===== src/rtl/uart_pkg.sv =====
// uart_pkg: state encoding and bit-timing constants shared by uart_rx and uart_tx.
// Pure declarations: no latency and no backpressure.
package uart_pkg;

  typedef enum logic [2:0] {
    IDLE,
    START,
    DATA,
    PARITY,
    STOP
  } uart_state_t;

  localparam int BIT_CYCLES   = 27;
  localparam int SAMPLE_POINT = 13;
  localparam int CNT_W        = $clog2(BIT_CYCLES);

  localparam logic [CNT_W-1:0] CNT_ONE    = CNT_W'(1);
  localparam logic [CNT_W-1:0] CNT_SAMPLE = CNT_W'(SAMPLE_POINT);
  localparam logic [CNT_W-1:0] CNT_LAST   = CNT_W'(BIT_CYCLES - 1);

  // Expected parity: 0 = even, 1 = odd; returns 1 when the received bit disagrees.
  function automatic logic parity_mismatch(input logic [7:0] data,
                                           input logic       par,
                                           input logic       ptype);
    return ((^data) ^ par) != ptype;
  endfunction

endpackage


===== src/rtl/uart_rx_sync.sv =====
// uart_rx_sync: two-flop synchronizer for the asynchronous rx line, resets to idle-high.
// Latency 2 clk_3125 cycles; no backpressure.
module uart_rx_sync (
  input  logic clk_3125,
  input  logic rst_n,
  input  logic d,
  output logic q
);

  logic meta;

  always_ff @(posedge clk_3125) begin
    if (!rst_n) begin
      meta <= 1'b1;
      q    <= 1'b1;
    end else begin
      meta <= d;
      q    <= meta;
    end
  end

endmodule


===== src/rtl/uart_rx.sv =====
// uart_rx: start/8 data MSB-first/parity/stop receiver, 27 clocks per bit; UART_RX_PARITY_CHK_EN enables parity_err.
// rx_complete pulses ~3 cycles after the stop bit ends; no backpressure, each byte is a single-cycle pulse.
module uart_rx
  import uart_pkg::*;
(
  input  logic       clk_3125,
  input  logic       rst_n,
  input  logic       rx,
  input  logic       parity_type,
  output logic [7:0] rx_msg,
  output logic       rx_parity,
  output logic       rx_complete,
  output logic       parity_err
);

  logic             rx_s;
  uart_state_t      state;
  logic [CNT_W-1:0] cnt;
  logic [2:0]       bit_idx;
  logic [7:0]       sh;
  logic             par_bit;
  logic             armed;

  uart_rx_sync u_sync (
    .clk_3125 (clk_3125),
    .rst_n    (rst_n),
    .d        (rx),
    .q        (rx_s)
  );

  always_ff @(posedge clk_3125) begin
    if (!rst_n) begin
      state       <= IDLE;
      cnt         <= '0;
      bit_idx     <= '0;
      sh          <= '0;
      par_bit     <= 1'b0;
      armed       <= 1'b0;
      rx_msg      <= '0;
      rx_parity   <= 1'b0;
      rx_complete <= 1'b0;
`ifdef UART_RX_PARITY_CHK_EN
      parity_err  <= 1'b0;
`endif
    end else begin
      rx_complete <= 1'b0;
      unique case (state)
        IDLE: begin
          cnt <= '0;
          // The detection cycle counts as tick 0 of the start bit, so START begins at 1.
          if (armed && !rx_s) begin
            state   <= START;
            cnt     <= CNT_ONE;
            bit_idx <= '0;
            armed   <= 1'b0;
          end else if (rx_s) begin
            armed <= 1'b1;
          end
        end

        START: begin
          if (cnt == CNT_SAMPLE && rx_s) begin
            state <= IDLE;
            cnt   <= '0;
            armed <= 1'b0;
          end else if (cnt == CNT_LAST) begin
            state <= DATA;
            cnt   <= '0;
          end else begin
            cnt <= cnt + 1'b1;
          end
        end

        DATA: begin
          if (cnt == CNT_SAMPLE) sh <= {sh[6:0], rx_s};
          if (cnt == CNT_LAST) begin
            cnt     <= '0;
            bit_idx <= bit_idx + 3'd1;
            if (bit_idx == 3'd7) state <= PARITY;
          end else begin
            cnt <= cnt + 1'b1;
          end
        end

        PARITY: begin
          if (cnt == CNT_SAMPLE) par_bit <= rx_s;
          if (cnt == CNT_LAST) begin
            state <= STOP;
            cnt   <= '0;
          end else begin
            cnt <= cnt + 1'b1;
          end
        end

        STOP: begin
          // A low stop bit is a framing error: drop the byte and wait for the line to idle.
          if (cnt == CNT_SAMPLE && !rx_s) begin
            state <= IDLE;
            cnt   <= '0;
            armed <= 1'b0;
          end else if (cnt == CNT_LAST) begin
            state       <= IDLE;
            cnt         <= '0;
            armed       <= 1'b1;
            rx_msg      <= sh;
            rx_parity   <= par_bit;
            rx_complete <= 1'b1;
`ifdef UART_RX_PARITY_CHK_EN
            parity_err  <= parity_mismatch(sh, par_bit, parity_type);
`endif
          end else begin
            cnt <= cnt + 1'b1;
          end
        end

        default: begin
          state <= IDLE;
          cnt   <= '0;
          armed <= 1'b0;
        end
      endcase
    end
  end

`ifndef UART_RX_PARITY_CHK_EN
  logic unused_parity_type;
  assign unused_parity_type = parity_type;
  assign parity_err         = 1'b0;
`endif

endmodule


===== config.mk =====
export PLATFORM = asap7
export DESIGN_NAME = uart_rx
export DESIGN_NICKNAME = d
export VERILOG_FILES = /design/src/rtl/uart_pkg.sv /design/src/rtl/uart_rx_sync.sv /design/src/rtl/uart_rx.sv
export SDC_FILE = /design/constraint.sdc
export NUM_CORES = 1
export LEC_CHECK = 0
export BUFFER_PORTS_ARGS = -buffer_cell BUFx2_ASAP7_75t_R
export CORE_MARGIN = 0.75
export CORE_UTILIZATION = 61
export CORNER = BC
export CTS_BUF_LIST = BUFx8_ASAP7_75t_R
export CTS_CLUSTER_DIAMETER = 5
export CTS_CLUSTER_SIZE = 8
export DETAILED_ROUTE_END_ITERATION = 12
export HOLD_SLACK_MARGIN = 6.0
export PLACE_DENSITY_LB_ADDON = 0.15
export SLEW_MARGIN = 20
export SYNTH_ARGS = -nofsm -noshare
export SYNTH_HDL_FRONTEND = slang
export SYNTH_SLANG_ARGS = --single-unit

===== constraint.sdc =====
# times in ps, capacitances in fF
create_clock -name clk_3125 -period 240 [get_ports clk_3125]
set_clock_uncertainty 20 [all_clocks]
set_input_delay 24 -clock clk_3125 [delete_from_list [all_inputs] [get_ports clk_3125]]
set_output_delay 24 -clock clk_3125 [all_outputs]
set_load 2 [all_outputs]

===== asap7_excerpts/config.mk =====
# Some lines of asap7/config.mk
# The design's config.mk overrides what is set with ?=.
export DONT_USE_CELLS          = *x1p*_ASAP7* *xp*_ASAP7*
export DONT_USE_CELLS          += SDF* ICG*
export MIN_ROUTING_LAYER       ?= M2
export MIN_CLK_ROUTING_LAYER   ?= M4
export MAX_ROUTING_LAYER       ?= M7

===== asap7_excerpts/tech.lef =====
# Some lines of asap7/lef/asap7_tech_1x_201209.lef
LAYER M1
  TYPE ROUTING ;
  DIRECTION VERTICAL ;
  PITCH 0.036 ;
  WIDTH 0.018 ;
END M1
LAYER M2
  TYPE ROUTING ;
  DIRECTION HORIZONTAL ;
  WIDTH 0.018 ;
  PITCH 0.045 0.036 ;
END M2
LAYER M3
  TYPE ROUTING ;
  DIRECTION VERTICAL ;
  PITCH 0.036 ;
  WIDTH 0.018 ;
END M3
LAYER M4
  TYPE ROUTING ;
  DIRECTION HORIZONTAL ;
  PITCH 0.048 ;
  WIDTH 0.024 ;
END M4
LAYER M5
  TYPE ROUTING ;
  DIRECTION VERTICAL ;
  PITCH 0.048 ;
  WIDTH 0.024 ;
END M5
LAYER M6
  TYPE ROUTING ;
  DIRECTION HORIZONTAL ;
  PITCH 0.064 ;
  WIDTH 0.032 ;
END M6
LAYER M7
  TYPE ROUTING ;
  DIRECTION VERTICAL ;
  PITCH 0.064 ;
  WIDTH 0.032 ;
  TYPE ROUTING ;
  DIRECTION VERTICAL ;
END M7
# Some lines of asap7/lef/asap7sc7p5t_28_R_1x_220121a.lef
SITE asap7sc7p5t
  CLASS CORE ;
  SIZE 0.054 BY 0.270 ;
END asap7sc7p5t

===== asap7_excerpts/setRC.tcl =====
# Some lines of asap7/setRC.tcl
# kohm/um and fF/um, for estimates until the routed wires are extracted.
set_layer_rc -layer M2 -resistance 4.62311E-02 -capacitance 1.84542E-01
set_layer_rc -layer M3 -resistance 3.63251E-02 -capacitance 1.53955E-01
set_layer_rc -layer M4 -resistance 2.03083E-02 -capacitance 1.89434E-01
set_layer_rc -layer M5 -resistance 1.93005E-02 -capacitance 1.71593E-01
set_layer_rc -layer M6 -resistance 1.18619E-02 -capacitance 1.76146E-01
set_layer_rc -layer M7 -resistance 1.25311E-02 -capacitance 1.47030E-01
set_wire_rc -signal -resistance 3.23151E-02 -capacitance 1.73323E-01
set_wire_rc -clock -resistance 5.13971E-02 -capacitance 1.44549E-01

===== asap7_excerpts/cells.lib =====
/* An excerpt, not the whole library; the values are those that the flow read. Cells: for some kinds
   of gate, the type with the most total area after synthesis of the first run. Some cells of the
   worst setup path after synthesis of the first run are included. Delay tables are given for some
   arcs of that path, cut to the rows and columns near its slews and loads. All files have the units
   and conditions of the first. Other cells, attributes and tables are omitted. */
/* asap7/lib/NLDM/asap7sc7p5t_AO_RVT_FF_nldm_211120.lib.gz */
library (asap7sc7p5t_AO_RVT_FF_nldm_211120) {
  delay_model : table_lookup;
  capacitive_load_unit (1,ff);
  leakage_power_unit : "1pW";
  time_unit : "1ps";
  voltage_unit : "1V";
  nom_temperature : 0;
  nom_voltage : 0.77;
  operating_conditions (PVT_0P77V_0C) {
    process : 1;
    temperature : 0;
    voltage : 0.77;
  }
  cell (AO21x1_ASAP7_75t_R) {
    area : 0.08748;
    leakage_power () {
      value : 82.0151;
    }
    pin (Y) {
      direction : output;
      function : "(A1 * A2) + (B)";
    }
    pin (A1) {
      direction : input;
      capacitance : 0.620008;
      rise_capacitance : 0.620008;
      fall_capacitance : 0.611597;
    }
    pin (A2) {
      direction : input;
      capacitance : 0.634173;
      rise_capacitance : 0.634173;
      fall_capacitance : 0.634001;
    }
    pin (B) {
      direction : input;
      capacitance : 0.634463;
      rise_capacitance : 0.626818;
      fall_capacitance : 0.634463;
    }
  }
}
/* asap7/lib/NLDM/asap7sc7p5t_OA_RVT_FF_nldm_211120.lib.gz */
library (asap7sc7p5t_OA_RVT_FF_nldm_211120) {
  lu_table_template (delay_template_7x7_x1) {
    variable_1 : input_net_transition;
    variable_2 : total_output_net_capacitance;
  }
  cell (OA211x2_ASAP7_75t_R) {
    area : 0.11664;
    leakage_power () {
      value : 109.87;
    }
    pin (Y) {
      direction : output;
      function : "(A1 * B * C) + (A2 * B * C)";
    }
    pin (A1) {
      direction : input;
      capacitance : 0.541166;
      rise_capacitance : 0.536639;
      fall_capacitance : 0.541166;
    }
    pin (A2) {
      direction : input;
      capacitance : 0.570419;
      rise_capacitance : 0.570067;
      fall_capacitance : 0.570419;
    }
    pin (B) {
      direction : input;
      capacitance : 0.437017;
      rise_capacitance : 0.437017;
      fall_capacitance : 0.430291;
    }
    pin (C) {
      direction : input;
      capacitance : 0.447261;
      rise_capacitance : 0.447261;
      fall_capacitance : 0.439142;
    }
  }
  cell (OA21x2_ASAP7_75t_R) {
    area : 0.10206;
    pin (Y) {
      direction : output;
      function : "(A1 * B) + (A2 * B)";
      timing () {
        related_pin : "A2";
        timing_sense : positive_unate;
        timing_type : combinational;
        cell_rise (delay_template_7x7_x1) {
          index_1 ("10, 20");
          index_2 ("1.44, 2.88, 5.76");
          values ( \
            "16.5926, 19.1316, 23.4977", \
            "19.3188, 21.8512, 26.2193" \
          );
        }
      }
    }
    pin (A1) {
      direction : input;
      capacitance : 0.618357;
      rise_capacitance : 0.61012;
      fall_capacitance : 0.618357;
    }
    pin (A2) {
      direction : input;
      capacitance : 0.64849;
      rise_capacitance : 0.64849;
      fall_capacitance : 0.648421;
    }
    pin (B) {
      direction : input;
      capacitance : 0.636321;
      rise_capacitance : 0.636321;
      fall_capacitance : 0.629252;
    }
  }
}
/* asap7/lib/NLDM/asap7sc7p5t_SIMPLE_RVT_FF_nldm_211120.lib.gz */
library (asap7sc7p5t_SIMPLE_RVT_FF_nldm_250407) {
  lu_table_template (delay_template_7x7) {
    variable_1 : input_net_transition;
    variable_2 : total_output_net_capacitance;
  }
  cell (AND4x1_ASAP7_75t_R) {
    area : 0.10206;
    pin (Y) {
      direction : output;
      function : "(A * B * C * D)";
      timing () {
        related_pin : "B";
        timing_sense : positive_unate;
        timing_type : combinational;
        cell_rise (delay_template_7x7) {
          index_1 ("20, 40, 80");
          index_2 ("0.72, 1.44, 2.88");
          values ( \
            "23.2168, 26.0965, 30.9288", \
            "26.3191, 29.2817, 34.2178", \
            "30.9595, 33.9873, 38.9708" \
          );
        }
      }
    }
    pin (A) {
      direction : input;
      capacitance : 0.65759;
      rise_capacitance : 0.656388;
      fall_capacitance : 0.65759;
    }
    pin (B) {
      direction : input;
      capacitance : 0.613859;
      rise_capacitance : 0.613859;
      fall_capacitance : 0.603316;
    }
    pin (C) {
      direction : input;
      capacitance : 0.612111;
      rise_capacitance : 0.612111;
      fall_capacitance : 0.600632;
    }
    pin (D) {
      direction : input;
      capacitance : 0.630056;
      rise_capacitance : 0.630056;
      fall_capacitance : 0.617848;
    }
  }
  cell (OR2x2_ASAP7_75t_R) {
    area : 0.08748;
    pin (Y) {
      direction : output;
      function : "(A) + (B)";
      timing () {
        related_pin : "B";
        timing_sense : positive_unate;
        timing_type : combinational;
        cell_fall (delay_template_7x7) {
          index_1 ("20, 40");
          index_2 ("1.44, 2.88");
          values ( \
            "20.7449, 23.1828", \
            "25.3558, 27.8826" \
          );
        }
      }
    }
    pin (A) {
      direction : input;
      capacitance : 0.574119;
      rise_capacitance : 0.561511;
      fall_capacitance : 0.574119;
    }
    pin (B) {
      direction : input;
      capacitance : 0.572042;
      rise_capacitance : 0.572042;
      fall_capacitance : 0.571471;
    }
  }
}
/* asap7/lib/NLDM/asap7sc7p5t_SEQ_RVT_FF_nldm_220123.lib */
library (asap7sc7p5t_SEQ_RVT_FF_nldm_220123) {
  lu_table_template (delay_template_7x7) {
    variable_1 : input_net_transition;
    variable_2 : total_output_net_capacitance;
  }
  cell (DFFHQNx1_ASAP7_75t_R) {
    area : 0.2916;
    leakage_power () {
      value : 150.698;
    }
    pin (QN) {
      direction : output;
      function : "IQN";
      timing () {
        related_pin : "CLK";
        timing_sense : non_unate;
        timing_type : rising_edge;
        cell_fall (delay_template_7x7) {
          index_1 ("5, 10");
          index_2 ("2.88, 5.76");
          values ( \
            "41.5655, 50.4255", \
            "43.095, 51.954" \
          );
        }
      }
    }
    pin (CLK) {
      direction : input;
      capacitance : 0.52201;
      rise_capacitance : 0.517449;
      fall_capacitance : 0.52201;
    }
    pin (D) {
      direction : input;
      capacitance : 0.62135;
      rise_capacitance : 0.62135;
      fall_capacitance : 0.619256;
    }
    ff (IQN,IQNN) {
      clocked_on : "CLK";
      next_state : "!D";
    }
  }
}

# Word-level counts from Yosys, hierarchy flattened
# Cells that the tools add are included.
[totals] output_inout_bits=11 regBits=33 in_bits=4 word_cells=70
[op_classes] n_bitwise=4 addsub=2 reduce_logical=14 muxes=24 n_eq_ne=15
[op_table] cell="3-bit 2-to-1 mux" count=10
[op_table] cell="5-bit one-hot mux with 4 select lines" count=1
[op_table] cell="5-bit 2-to-1 mux" count=3
[op_table] cell="3-bit one-hot mux with 5 select lines" count=1
[op_table] cell="2-bit != test, second input constant" count=5
[op_table] cell="1-bit 2-to-1 mux" count=7
[op_table] cell="3-bit by 2-bit equality test with 1-bit output, second input constant" count=2
[op_table] cell="3-bit equality test, second input constant" count=2
[op_table] cell="3-bit != test, second input constant" count=2
[op_table] cell="3-bit one-hot mux with 2 select lines" count=1
[op_table] cell="3-bit AND reduction" count=2
[op_table] cell="6-bit AND reduction" count=1
[op_table] cell="5-bit by 1-bit adder with 5-bit output, second input constant" count=1
[op_table] cell="5-bit by 4-bit equality test with 1-bit output, second input constant" count=1
[op_table] cell="5-bit equality test, second input constant" count=1
[op_table] cell="1-bit inverter" count=4
[op_table] cell="1-bit one-hot mux with 4 select lines" count=1
[op_table] cell="2-bit AND reduction" count=2
[op_table] cell="4-bit AND reduction" count=1
[op_table] cell="3-bit by 1-bit adder with 3-bit output, second input constant" count=1
[op_table] cell="3-bit by 1-bit equality test with 1-bit output, second input constant" count=1
[op_table] cell="1-bit logical AND" count=3
[op_table] cell="3-bit zero test" count=1
[op_table] cell="3-bit by 2-bit != test with 1-bit output, second input constant" count=1
[op_table] cell="4 further kinds" count=4

# Depth between registers and ports, before layout
# Gate-level depths: netlist of the first run.
[depth] word_depth=4 mapped_depth=7 depth_no_buf=5

# Modules after synthesis
# A second synthesis of the first run with hierarchy kept.
[hier_totals] cells_unflattened=189 area_unflattened_um2=24.057
[modules_own_cells] mod="uart_rx" cells_per_inst=183 seq_area_each_um2=9.040 area_each_um2=23.080 instances=1
[modules_own_cells] mod="uart_rx_sync" cells_per_inst=6 seq_area_each_um2=0.583 area_each_um2=0.977 instances=1

# Worst setup path before layout of the first run
# No wires, ideal clock.
[synth_path] path_kind="reg-to-reg" start="reg cnt[2]" end="reg state[2]" t_required_ps=205.0 arrival_time_ps=177.3 path_stages_with_launch=6 period_less_slack_ps=212.4 path_slack_ps=27.6 setup_ps=15.0 n_path_buf=0 path_cell_list="DFFHQNx1 OR2x2 OR5x2 NAND3x2 AND4x1 OA21x2"
[synth_between] elab_chain_cells=4 elab_cells_between_ends=12 cone_classes="eq/ne: 6; mux: 3; reduce/logical: 3"
[synth_rtl] element="start: declaration" line_no="uart_rx.sv:18" text="logic [CNT_W-1:0] cnt;"
[synth_rtl] element="start signal: assignment" line_no="uart_rx.sv:70" text="cnt <= cnt + 1'b1;"
[synth_rtl] element="start signal: assignment" line_no="uart_rx.sv:81" text="cnt <= cnt + 1'b1;"
[synth_rtl] element="start signal: assignment" line_no="uart_rx.sv:91" text="cnt <= cnt + 1'b1;"
[synth_rtl] element="5-bit by 4-bit equality test with 1-bit output" line_no="uart_rx.sv:62, uart_rx.sv:97"
[synth_rtl] element="1-bit logical AND, on equally long branches" line_no="uart_rx.sv:97, uart_rx.sv:62"
[synth_rtl] element="3-bit != test (no source line), or another cell as far along"
[synth_rtl] element="6-bit AND reduction (no source line) or 3-bit one-hot mux with 5 select lines (tied branches)"
[synth_rtl] element="end signal: assignment" line_no="uart_rx.sv:63" text="state <= IDLE;"
[synth_rtl] element="end signal: assignment" line_no="uart_rx.sv:67" text="state <= DATA;"
[synth_rtl] element="end signal: assignment" line_no="uart_rx.sv:98" text="state <= IDLE;"
[synth_rtl] element="end: declaration" line_no="uart_rx.sv:17" text="uart_state_t state;"
# Parallel ways exist; a longest one is shown, timed or not.
# A chain may end at the register's enable or synchronous reset.

# Worst setup path after layout of the first run
# Same ends and word-level chain as after synthesis.

# Use of the excerpt's cells after synthesis of the first run
[synth_cell_usage] cell_type="DFFHQNx1" count=33 total_area_um2=9.623
[synth_cell_usage] cell_type="OA211x2" count=23 total_area_um2=2.683
[synth_cell_usage] cell_type="AO21x1" count=23 total_area_um2=2.012
[synth_cell_usage] cell_type="OA21x2" count=5 total_area_um2=0.510
[synth_cell_usage] cell_type="AND4x1" count=2 total_area_um2=0.204
[synth_cell_usage] cell_type="OR2x2" count=2 total_area_um2=0.175
[synth_cell_usage] cell_type="other types (28)" count=105 total_area_um2=9.287
[synth_cell_usage] cell_type="total" count=193 total_area_um2=24.494

# Worst setup path after synthesis of the first run, arc by arc
# No wires, ideal clock.
[synth_path_start] path_kind="reg-to-reg" launch_clock_arrival_ps=0.0
[synth_arcs] cell_type="DFFHQNx1" arc="CLK->QN" edge_in_out="rise->fall" input_transition_ps=0.0 fanout=7 load_cap_fF=4.87 arc_delay_ps=46.1 out_arrival_ps=46.1
[synth_arcs] cell_type="OR2x2" arc="B->Y" edge_in_out="fall->fall" input_transition_ps=34.0 fanout=1 load_cap_fF=0.56 arc_delay_ps=22.5 out_arrival_ps=68.6
[synth_arcs] cell_type="OR5x2" arc="E->Y" edge_in_out="fall->fall" input_transition_ps=6.6 fanout=5 load_cap_fF=5.48 arc_delay_ps=47.8 out_arrival_ps=116.4
[synth_arcs] cell_type="NAND3x2" arc="C->Y" edge_in_out="fall->rise" input_transition_ps=24.9 fanout=5 load_cap_fF=4.31 arc_delay_ps=21.8 out_arrival_ps=138.2
[synth_arcs] cell_type="AND4x1" arc="B->Y" edge_in_out="rise->rise" input_transition_ps=26.4 fanout=1 load_cap_fF=0.65 arc_delay_ps=23.9 out_arrival_ps=162.1
[synth_arcs] cell_type="OA21x2" arc="A2->Y" edge_in_out="rise->rise" input_transition_ps=10.2 fanout=1 load_cap_fF=0.62 arc_delay_ps=15.2 out_arrival_ps=177.3
[synth_capture] arrival_time_ps=177.3 t_required_ps=205.0 path_slack_ps=27.6

==> results of run 1 <==
[tightest hold or removal path, delay by kind of cell]
kind,cells,cell delay [ps]
buffers and inverters,3,34
AND/OR/NAND/NOR,1,15
[power by group]
part           leakage [uW]  total (uW)  switching, uW  internal (uW)
Combinational        0.0124        24.0           12.5           11.5
Clock              0.000978         192           76.0            116
Sequential          0.00537         214           3.21            211
Total                0.0187         430           91.7            338
[metrics by stage]
stage | hold WS [ps] | instances
4_1_cts | 6.01 | 255
2_1_floorplan | 8.55 | 193
3_5_place_dp | 10.6 | 244
6_report | 6.36 | 255
5_1_grt | 7.10 | 255
3_3_place_gp | 10.5 | 244
[final timing paths]
path              cells after the start  slack, ps                   start                endpoint
setup / recovery                      5         23       cnt[2]$_SDFF_PN0_   state[2]$_SDFFE_PN0P_
hold / removal                        4          6                      rx  u_sync.meta$_SDFF_PN1_
setup reg to reg                      5         23       cnt[2]$_SDFF_PN0_   state[2]$_SDFFE_PN0P_
hold reg to reg                       1         11  u_sync.meta$_SDFF_PN1_     u_sync.q$_SDFF_PN1_
[cells in the mapped netlist, types with 2 or more instances]
cell,n
BUFx6f,3
NOR2x1,5
AOI21x1,3
OA21x2,5
INVx1,31
AND4x1,2
OA211x2,23
OR2x2,2
AND2x2,6
DFFHQNx1,33
OR3x1,4
AO21x1,23
AND4x2,3
NAND3x1,2
NAND2x1,15
BUFx2,5
XNOR2x2,2
AND3x1,7
OR4x1,2
BUFx3,3
[cells by family (layout without fill, tap and decap cells)]
| family | after synthesis | in the layout |
|---|---|---|
| flops | 33 | 33 |
| xor+xnor | 3 | 3 |
| simple gates | 54 | 54 |
| compound gates | 59 | 59 |
| other cells | 1 | 1 |
| buf+inv | 43 | 59 |
[final cells by class]
type | count | area (um2)
Clock buffer | 6 | 1.05
Clock inverter | 2 | 0.117
Fill cell | 216 | 11.9
Inverter | 31 | 1.36
Multi-Input combinational cell | 116 | 12.3
Sequential cell | 33 | 9.62
Tap cell | 46 | 1.34
Tie cell | 1 | 0.0437
Timing Repair Buffer | 20 | 1.53
[flip-flops by register name (all words and copies together), names as in the netlist]
register,cells
cnt,5
u_sync.meta,1
state,3
sh,8
armed,1
rx_parity,1
u_sync.q,1
par_bit,1
bit_idx,3
rx_complete,1
rx_msg,8
[repair_timing]
action | CTS | global route
hold endpoints to repair | 4 | 0
setup endpoints to repair | 0 | 0
gates resized for setup | 0 | 0
hold buffers | 3 | 0
[layer usage]
metal	global-route usage	up-vias
M3	0.178	75
M2	0.186	913
M6	0	0
M4	0.0294	13
M1	-	688
M7	0	-
M5	0.0266	0
==> impl_metrics.tcl, run 1 <==
set metrics [dict create \
    fin_tns_setup_ps 0 \
    p_total_uw 430 \
    hpwl_um 281 \
    portBuffers 12 \
    wl_um 384 \
    synthSimpleGateAreaFrac 0.221 \
    synth_compound_area_frac 0.261 \
    m3WireLength_um 200 \
    synth.area.top_cells "DFFHQNx1 (39%), OA211x2 (11%), AO21x1 (8.2%)" \
    cp_slowest_stage_delay_ps 51 \
    firstDrtPassIters 2 \
    tightestPinTransition_ps 76.1 \
    grt_pass1_vias 1589 \
    ys_types 34 \
    cts-root-buf "BUFx8" \
    synthArstFlopShare 0 \
    wl_m4_um 26 \
    fmax_mhz 4620 \
    p_leak_uw 0.0187 \
    crit_type "reg -> reg" \
    syn_area_per_cell_um2 0.127 \
    crit_path_max_fanout 7 \
    cts_buffer_depth 2 \
    slew_violations 0 \
    hold_path_class "in -> reg" \
    critPathSlowestCell "DFFHQNx1" \
    rows 23 \
    netlist_area_um2 24.5 \
    insertion_delay_ps 36 \
    die_w_um 7.84 \
    drt-initial-drc-count 27 \
    cp_top_family "simple AND/OR/NAND/NOR gates" \
    drc 0 \
    netlist.area_leader.share 0.393 \
    grt_remaining_overflow 0 \
    io_pins 15 \
    ys_warn_count 1 \
    synthCells 193 \
    maxSlewHeadroom 0.762 \
    pre_cts_ws_ps 19.4 \
    gp_congestion 0.503 \
    ys_ff_latch 33 \
    route.layer.m2.wl_um 148 \
    syn-num-nets 197 \
    mostFrequentLayoutCells "DFFHQNx1 (33), INVx1 (32), AO21x1 (23), OA211x2 (23)" \
    ant_nets 0 \
    viasPerCell 6.62 \
    yosysSeqAreaShare 0.393 \
    final_cell_area_um2 27.4 \
    syn_to_final_growth_pct 11.7 \
    clock_sinks 33 \
    n_antenna_cell 0 \
    htree_levels 2 \
    post-route-util 0.697 \
    drv_cap 0 \
    min_period_ps 217 \
    ys.flop_type "DFFHQNx1" \
    setup_ws_ps 23.3 \
    yosys.area.top_type "DFFHQNx1" \
    synth_xor_xnor_area_share 0.0196 \
    initial_core_util 0.624 \
    grt_first_pass_wirelength_um 662 \
    vias 1689 \
    dpl_cell_area_um2 26.0 \
    critical_path.endpoint_type "register" \
    cts_setup_buffers 0 \
    cp-start-kind "register" \
    powerDensity_mw_per_mm2 15700 \
    path_cells "OR2x2, OR5x2, NAND3x2, AND4x1, OA21x2" \
    rsz0062_at_grt "no" \
    cts_tree "done" \
    arrival_ps 225 \
    final_common_cell "DFFHQNx1" \
    clk_pin_slew_ps 11 \
    cp.required_ps 248 \
    period_share 0.903 \
    nets 212 \
    die-area_um2 61.4 \
    dieHeight_um 7.84 \
    design.core.area_um2 39.2 \
    hold_viol 0 \
    status "finished, final reports clean" \
    highest_layer "M5" \
    synth_comb_area_leader "compound AO/OA/AOI/OAI gates" \
    setup_viol 0 \
    ir_drop_v 0.00652 \
    drive_gt1_frac 0.354 \
    synthAdderAreaFrac 0 \
    path_buf_inv 0 \
    wl_per_cell_um 1.51 \
    grt_max_degree 28 \
    grt_usage 0.0865 \
    numCtsBuffers 5 \
]
Power figures use the tool's default switching activity.
==> run 2: changes to the inputs <==
CORE_UTILIZATION = 65   (was 61)
clock period = 250 ps   (was 240 ps; I/O delays follow)
==> run 2 against run 1 <==
Net effect:
- sequential power shrank 4%
- first-iteration DRC count up 78%
- maximum frequency shrank 2.8%
- clock-buffer cell count rose by 1
- via count shrank 1.5%
==> impl_metrics.tcl, run 2 (synthesis gave the netlist of run 1 again) <==
set metrics [dict create \
    status "finished, final reports clean" \
    mostFrequentLayoutCells "DFFHQNx1 (33), INVx1 (31), AO21x1 (23), OA211x2 (23)" \
    gp_congestion 0.502 \
    cp.required_ps 258 \
    grt_max_degree 28 \
    arrival_ps 231 \
    fillers 213 \
    min_period_ps 223 \
    cts-root-buf "BUFx8" \
    clk_pin_slew_ps 10 \
    reg2reg_slack_ps 27 \
    n_antenna_cell 0 \
    cp-start-kind "register" \
    hold_path_class "in -> reg" \
    dpl_cell_area_um2 25.6 \
    timing.rr.end "state[2]$_SDFFE_PN0P_" \
    io_pins 15 \
    hpwl_um 285 \
    htree_levels 2 \
    ir_drop_v 0.00620 \
    die-area_um2 58.3 \
    firstDrtPassIters 2 \
    setup.worst_path.start "cnt[0]$_SDFF_PN0_" \
    rr_worst_depth 5 \
    rows 22 \
    grt_pass1_vias 1498 \
    wl_um 379 \
    ctsHoldBuffers 3 \
    die_w_um 7.64 \
    final_cell_area_um2 27.1 \
    wl_m4_um 42 \
    crit_end "state[2]$_SDFFE_PN0P_" \
    clock_sinks 33 \
    final_common_cell "DFFHQNx1" \
    vias 1664 \
    drt-initial-drc-count 48 \
    nets 209 \
    rsz0062_at_grt "no" \
    fin_tns_setup_ps 0 \
    drv_cap 0 \
    setup_viol 0 \
    period_share 0.891 \
    top_regs "rx_msg x8, sh x8, cnt x5" \
    p_leak_uw 0.0185 \
    maxSlewHeadroom 0.758 \
    design.core.area_um2 36.2 \
    insertion_delay_ps 35 \
    syn_to_final_growth_pct 10.8 \
    drive_gt1_frac 0.350 \
    wl_per_cell_um 1.52 \
    fmax_mhz 4490 \
    cts_buffer_depth 2 \
    slew_violations 0 \
    crit_type "reg -> reg" \
    dieHeight_um 7.64 \
    cts_tree "done" \
    grt_first_pass_wirelength_um 646 \
    cts_setup_buffers 0 \
    critical_path.endpoint_type "register" \
    hold_viol 0 \
    drc 0 \
    initial_core_util 0.676 \
    cts-resized-gates 0 \
    r2r-start "cnt[0]$_SDFF_PN0_" \
    tightestPinTransition_ps 77.5 \
    m3WireLength_um 188 \
    grt_remaining_overflow 0 \
    powerDensity_mw_per_mm2 15600 \
    viasPerCell 6.66 \
    ant_nets 0 \
    crit_path_max_fanout 8 \
    portBuffers 12 \
    grt_usage 0.0863 \
    numCtsBuffers 5 \
    route.layer.m2.wl_um 143 \
]
==> run 2: cell count changes in the layout (fill, tap and decap cells not counted) <==
cell | previous run | this run
BUFx3 | 5 | 2
BUFx8 | 6 | 7
INVx1 | 32 | 31
INVx2 | 0 | 1
INVx3 | 1 | 0
==> run 2: where the power goes <==
group / internal (uW) / switching, uW / total (uW)
logic: 10.4 / 11.5 / 21.9
registers: 203 / 3.58 / 206
clock network: 127 / 69.4 / 197
==> run 2: how the worst min path moves through the flow <==
stage / from / endpoint / slack (ps) / cells past startpoint
finish: rx / u_sync.meta$_SDFF_PN1_ / 8 / 4
global route: rx / u_sync.meta$_SDFF_PN1_ / 8 / 4
CTS: rx / u_sync.meta$_SDFF_PN1_ / 7 / 4
detailed placement: u_sync.meta$_SDFF_PN1_ / u_sync.q$_SDFF_PN1_ / 11 / 1
global placement: u_sync.meta$_SDFF_PN1_ / u_sync.q$_SDFF_PN1_ / 10 / 1
floorplan: rx / u_sync.meta$_SDFF_PN1_ / 10 / 1
==> run 2: metal layers <==
metal,GRT usage,vias to the layer above,share of wire
M7,0,-,0
M6,0,0,0
M5,0.0159,0,0.011
M4,0.0316,11,0.11
M3,0.172,97,0.50
M2,0.199,873,0.38
M1,-,683,-
==> run 2: area by class of cell <==
class	instances	area [um2]	area share
Clock inverter	1	0.0583	0.00215
Timing Repair Buffer	17	1.27	0.0467
Tap cell	44	1.28	0.0473
Inverter	31	1.36	0.0499
Tie cell	1	0.0437	0.00161
Multi-Input combinational cell	116	12.3	0.453
Clock buffer	7	1.22	0.0451
Sequential cell	33	9.62	0.354
==> run 2: worst max-delay path: stages (launching register included) <==
cell,delay [ps]
DFFHQNx1,57
OR2x2,23
OR5x2,49
NAND3x2,24
AND4x1,26
OA21x2,16
==> run 2: through the flow <==
stage	util	worst slack (ps)	hold WS [ps]	power (uW)	cells
global route	0.749	23.8	7.53	433	250
detailed placement	0.708	24.1	10.6	233	239
floorplan	-	37.6	9.55	233	193
finish	0.749	27.2	7.87	425	250
global placement	0.708	26.9	10.5	232	239
CTS	0.749	28.8	7.45	426	250
==> run 3: changes to the inputs <==
CORE_UTILIZATION = 55   (was 65)
clock period = 180 ps   (was 250 ps; I/O delays follow)
==> run 3 against run 2 <==
Net effect:
- the run now ends with negative setup slack unresolved
- non-clock buffer count is 44 higher
- largest power group unchanged
- routed wire length is 20% higher
- critical endpoint unchanged
- critical path type unchanged
- register-to-register slack worse by 44 ps
- maximum frequency rose by 13%
- core utilization is 0.64 points lower
==> impl_metrics.tcl, run 3 (synthesis gave the netlist of run 1 again) <==
set metrics [dict create \
    grt_usage 0.0930 \
    ant_nets 0 \
    firstDrtPassIters 3 \
    drv_cap 0 \
    hpwl_um 354 \
    clk_pin_slew_ps 10 \
    final_cell_area_um2 32.0 \
    io_pins 15 \
    hold_path_class "in -> reg" \
    r2r-start "cnt[0]$_SDFF_PN0_" \
    status "complete, but fails checks" \
    grt_remaining_overflow 0 \
    cts_buffer_depth 2 \
    period_share 1.09 \
    crit_type "reg -> reg" \
    n_antenna_cell 0 \
    fmax_mhz 5080 \
    min_period_ps 197 \
    drc 0 \
    grt_max_degree 24 \
    dpl_cell_area_um2 29.6 \
    design.core.area_um2 43.0 \
    cp.required_ps 188 \
    p_total_uw 586 \
    final_common_cell "BUFx3" \
    fin_hold_ws_ps 6.32 \
    nets 253 \
    hold_start "rst_n" \
    cp-start-kind "register" \
    syn_to_final_growth_pct 30.5 \
    pre_cts_ws_ps -21.6 \
    rows 24 \
    powerDensity_mw_per_mm2 18300 \
    viasPerCell 6.25 \
    cts-root-buf "BUFx8" \
    ir_drop_v 0.00448 \
    post-route-util 0.743 \
    wl_per_cell_um 1.53 \
    rsz0062_at_grt "yes" \
    slew_violations 0 \
    mostFrequentLayoutCells "BUFx3 (36), DFFHQNx1 (29), INVx1 (28)" \
    dieHeight_um 8.17 \
    use_m3 0.187 \
    portBuffers 12 \
    grt_pass1_vias 1776 \
    p_leak_uw 0.0252 \
    setup_ws_ps -17.0 \
    failed_checks "negative setup slack" \
    drt-initial-drc-count 24 \
    reg2reg_slack_ps -17 \
    crit_path_max_fanout 6 \
    fillers 207 \
    gr-usage-m2 0.207 \
    htree_levels 2 \
    tightestPinTransition_ps 44.4 \
    arrival_ps 205 \
    drive_gt1_frac 0.516 \
    top_regs "rx_msg x8, sh x8, cnt x5" \
    cts_tree "done" \
    numCtsBuffers 5 \
    die_w_um 8.17 \
    timing.rr.end "state[2]$_SDFFE_PN0P_" \
    wl_um 456 \
    grt.busiest_layer "M2" \
    hold_depth 4 \
    gp_congestion 0.566 \
    vias 1863 \
    min_to "cnt[0]$_SDFF_PN0_" \
    clock_sinks 33 \
    initial_core_util 0.569 \
    rr_worst_depth 5 \
    use_m4 0.0360 \
    grt_first_pass_wirelength_um 791 \
    insertion_delay_ps 36 \
    setup_viol 21 \
    maxSlewHeadroom 0.861 \
    hold_viol 0 \
    critical_path.endpoint_type "register" \
    die-area_um2 66.8 \
]
## run 3: power by group
part	total [uW]	switching (uW)	internal, uW	leakage, uW
combinational	46.5	21.7	24.8	0.0187
clock	255	100	154	0.000978
sequential	285	3.08	281	0.00555
## run 3: area by class of cell
class                           count  area (um2)  area share
Clock buffer                        6        1.05      0.0328
Clock inverter                      2       0.117     0.00365
Tap cell                           48        1.40      0.0438
Multi-Input combinational cell    116        12.8       0.400
Sequential cell                    33        9.68       0.303
Tie cell                            1      0.0437     0.00137
Timing Repair Buffer               61        5.48       0.172
Inverter                           31        1.41      0.0443
## run 3: routing by layer
metal / vias up / part of all wire / wire, um
M7: - / 0 / 0
M6: 0 / 0 / 0
M5: 0 / 0.015 / 7
M4: 11 / 0.079 / 36
M3: 96 / 0.50 / 230
M2: 986 / 0.40 / 181
M1: 770 / - / -
## run 3: per-stage QoR
step	cells	TNS (ps)
CTS	296	-169
floorplan	193	-89.8
detailed placement	279	-309
global placement	279	-250
global route	298	-271
finish	298	-193
## run 3: how the worst max path moves through the flow
stage | startpoint | to
finish | cnt[0]$_SDFF_PN0_ | state[2]$_SDFFE_PN0P_
detailed placement | cnt[0]$_SDFF_PN0_ | bit_idx[2]$_SDFFE_PN0P_
global route | cnt[0]$_SDFF_PN0_ | state[2]$_SDFFE_PN0P_
floorplan | cnt[0]$_SDFF_PN0_ | state[2]$_SDFFE_PN0P_
global placement | cnt[0]$_SDFF_PN0_ | state[2]$_SDFFE_PN0P_
CTS | cnt[0]$_SDFF_PN0_ | cnt[4]$_SDFF_PN0_
## run 3: critical path: stages (launching register included)
cell,delay [ps]
DFFHQNx2,52
OR2x2,22
OR5x2,40
NAND3x2,16
AND4x1,23
OA21x2,15
## run 3: timing repair
| action | in CTS | in global routing |
|---|---|---|
| hold endpoints to repair | 6 | 0 |
| endpoints found under the setup margin | 29 | 23 |
| pin swaps | 7 | 22 |
| setup buffers | 3 | 2 |
| cloned | 0 | 0 |
| gates resized for setup | 5 | 4 |
| hold buffers | 6 | 0 |
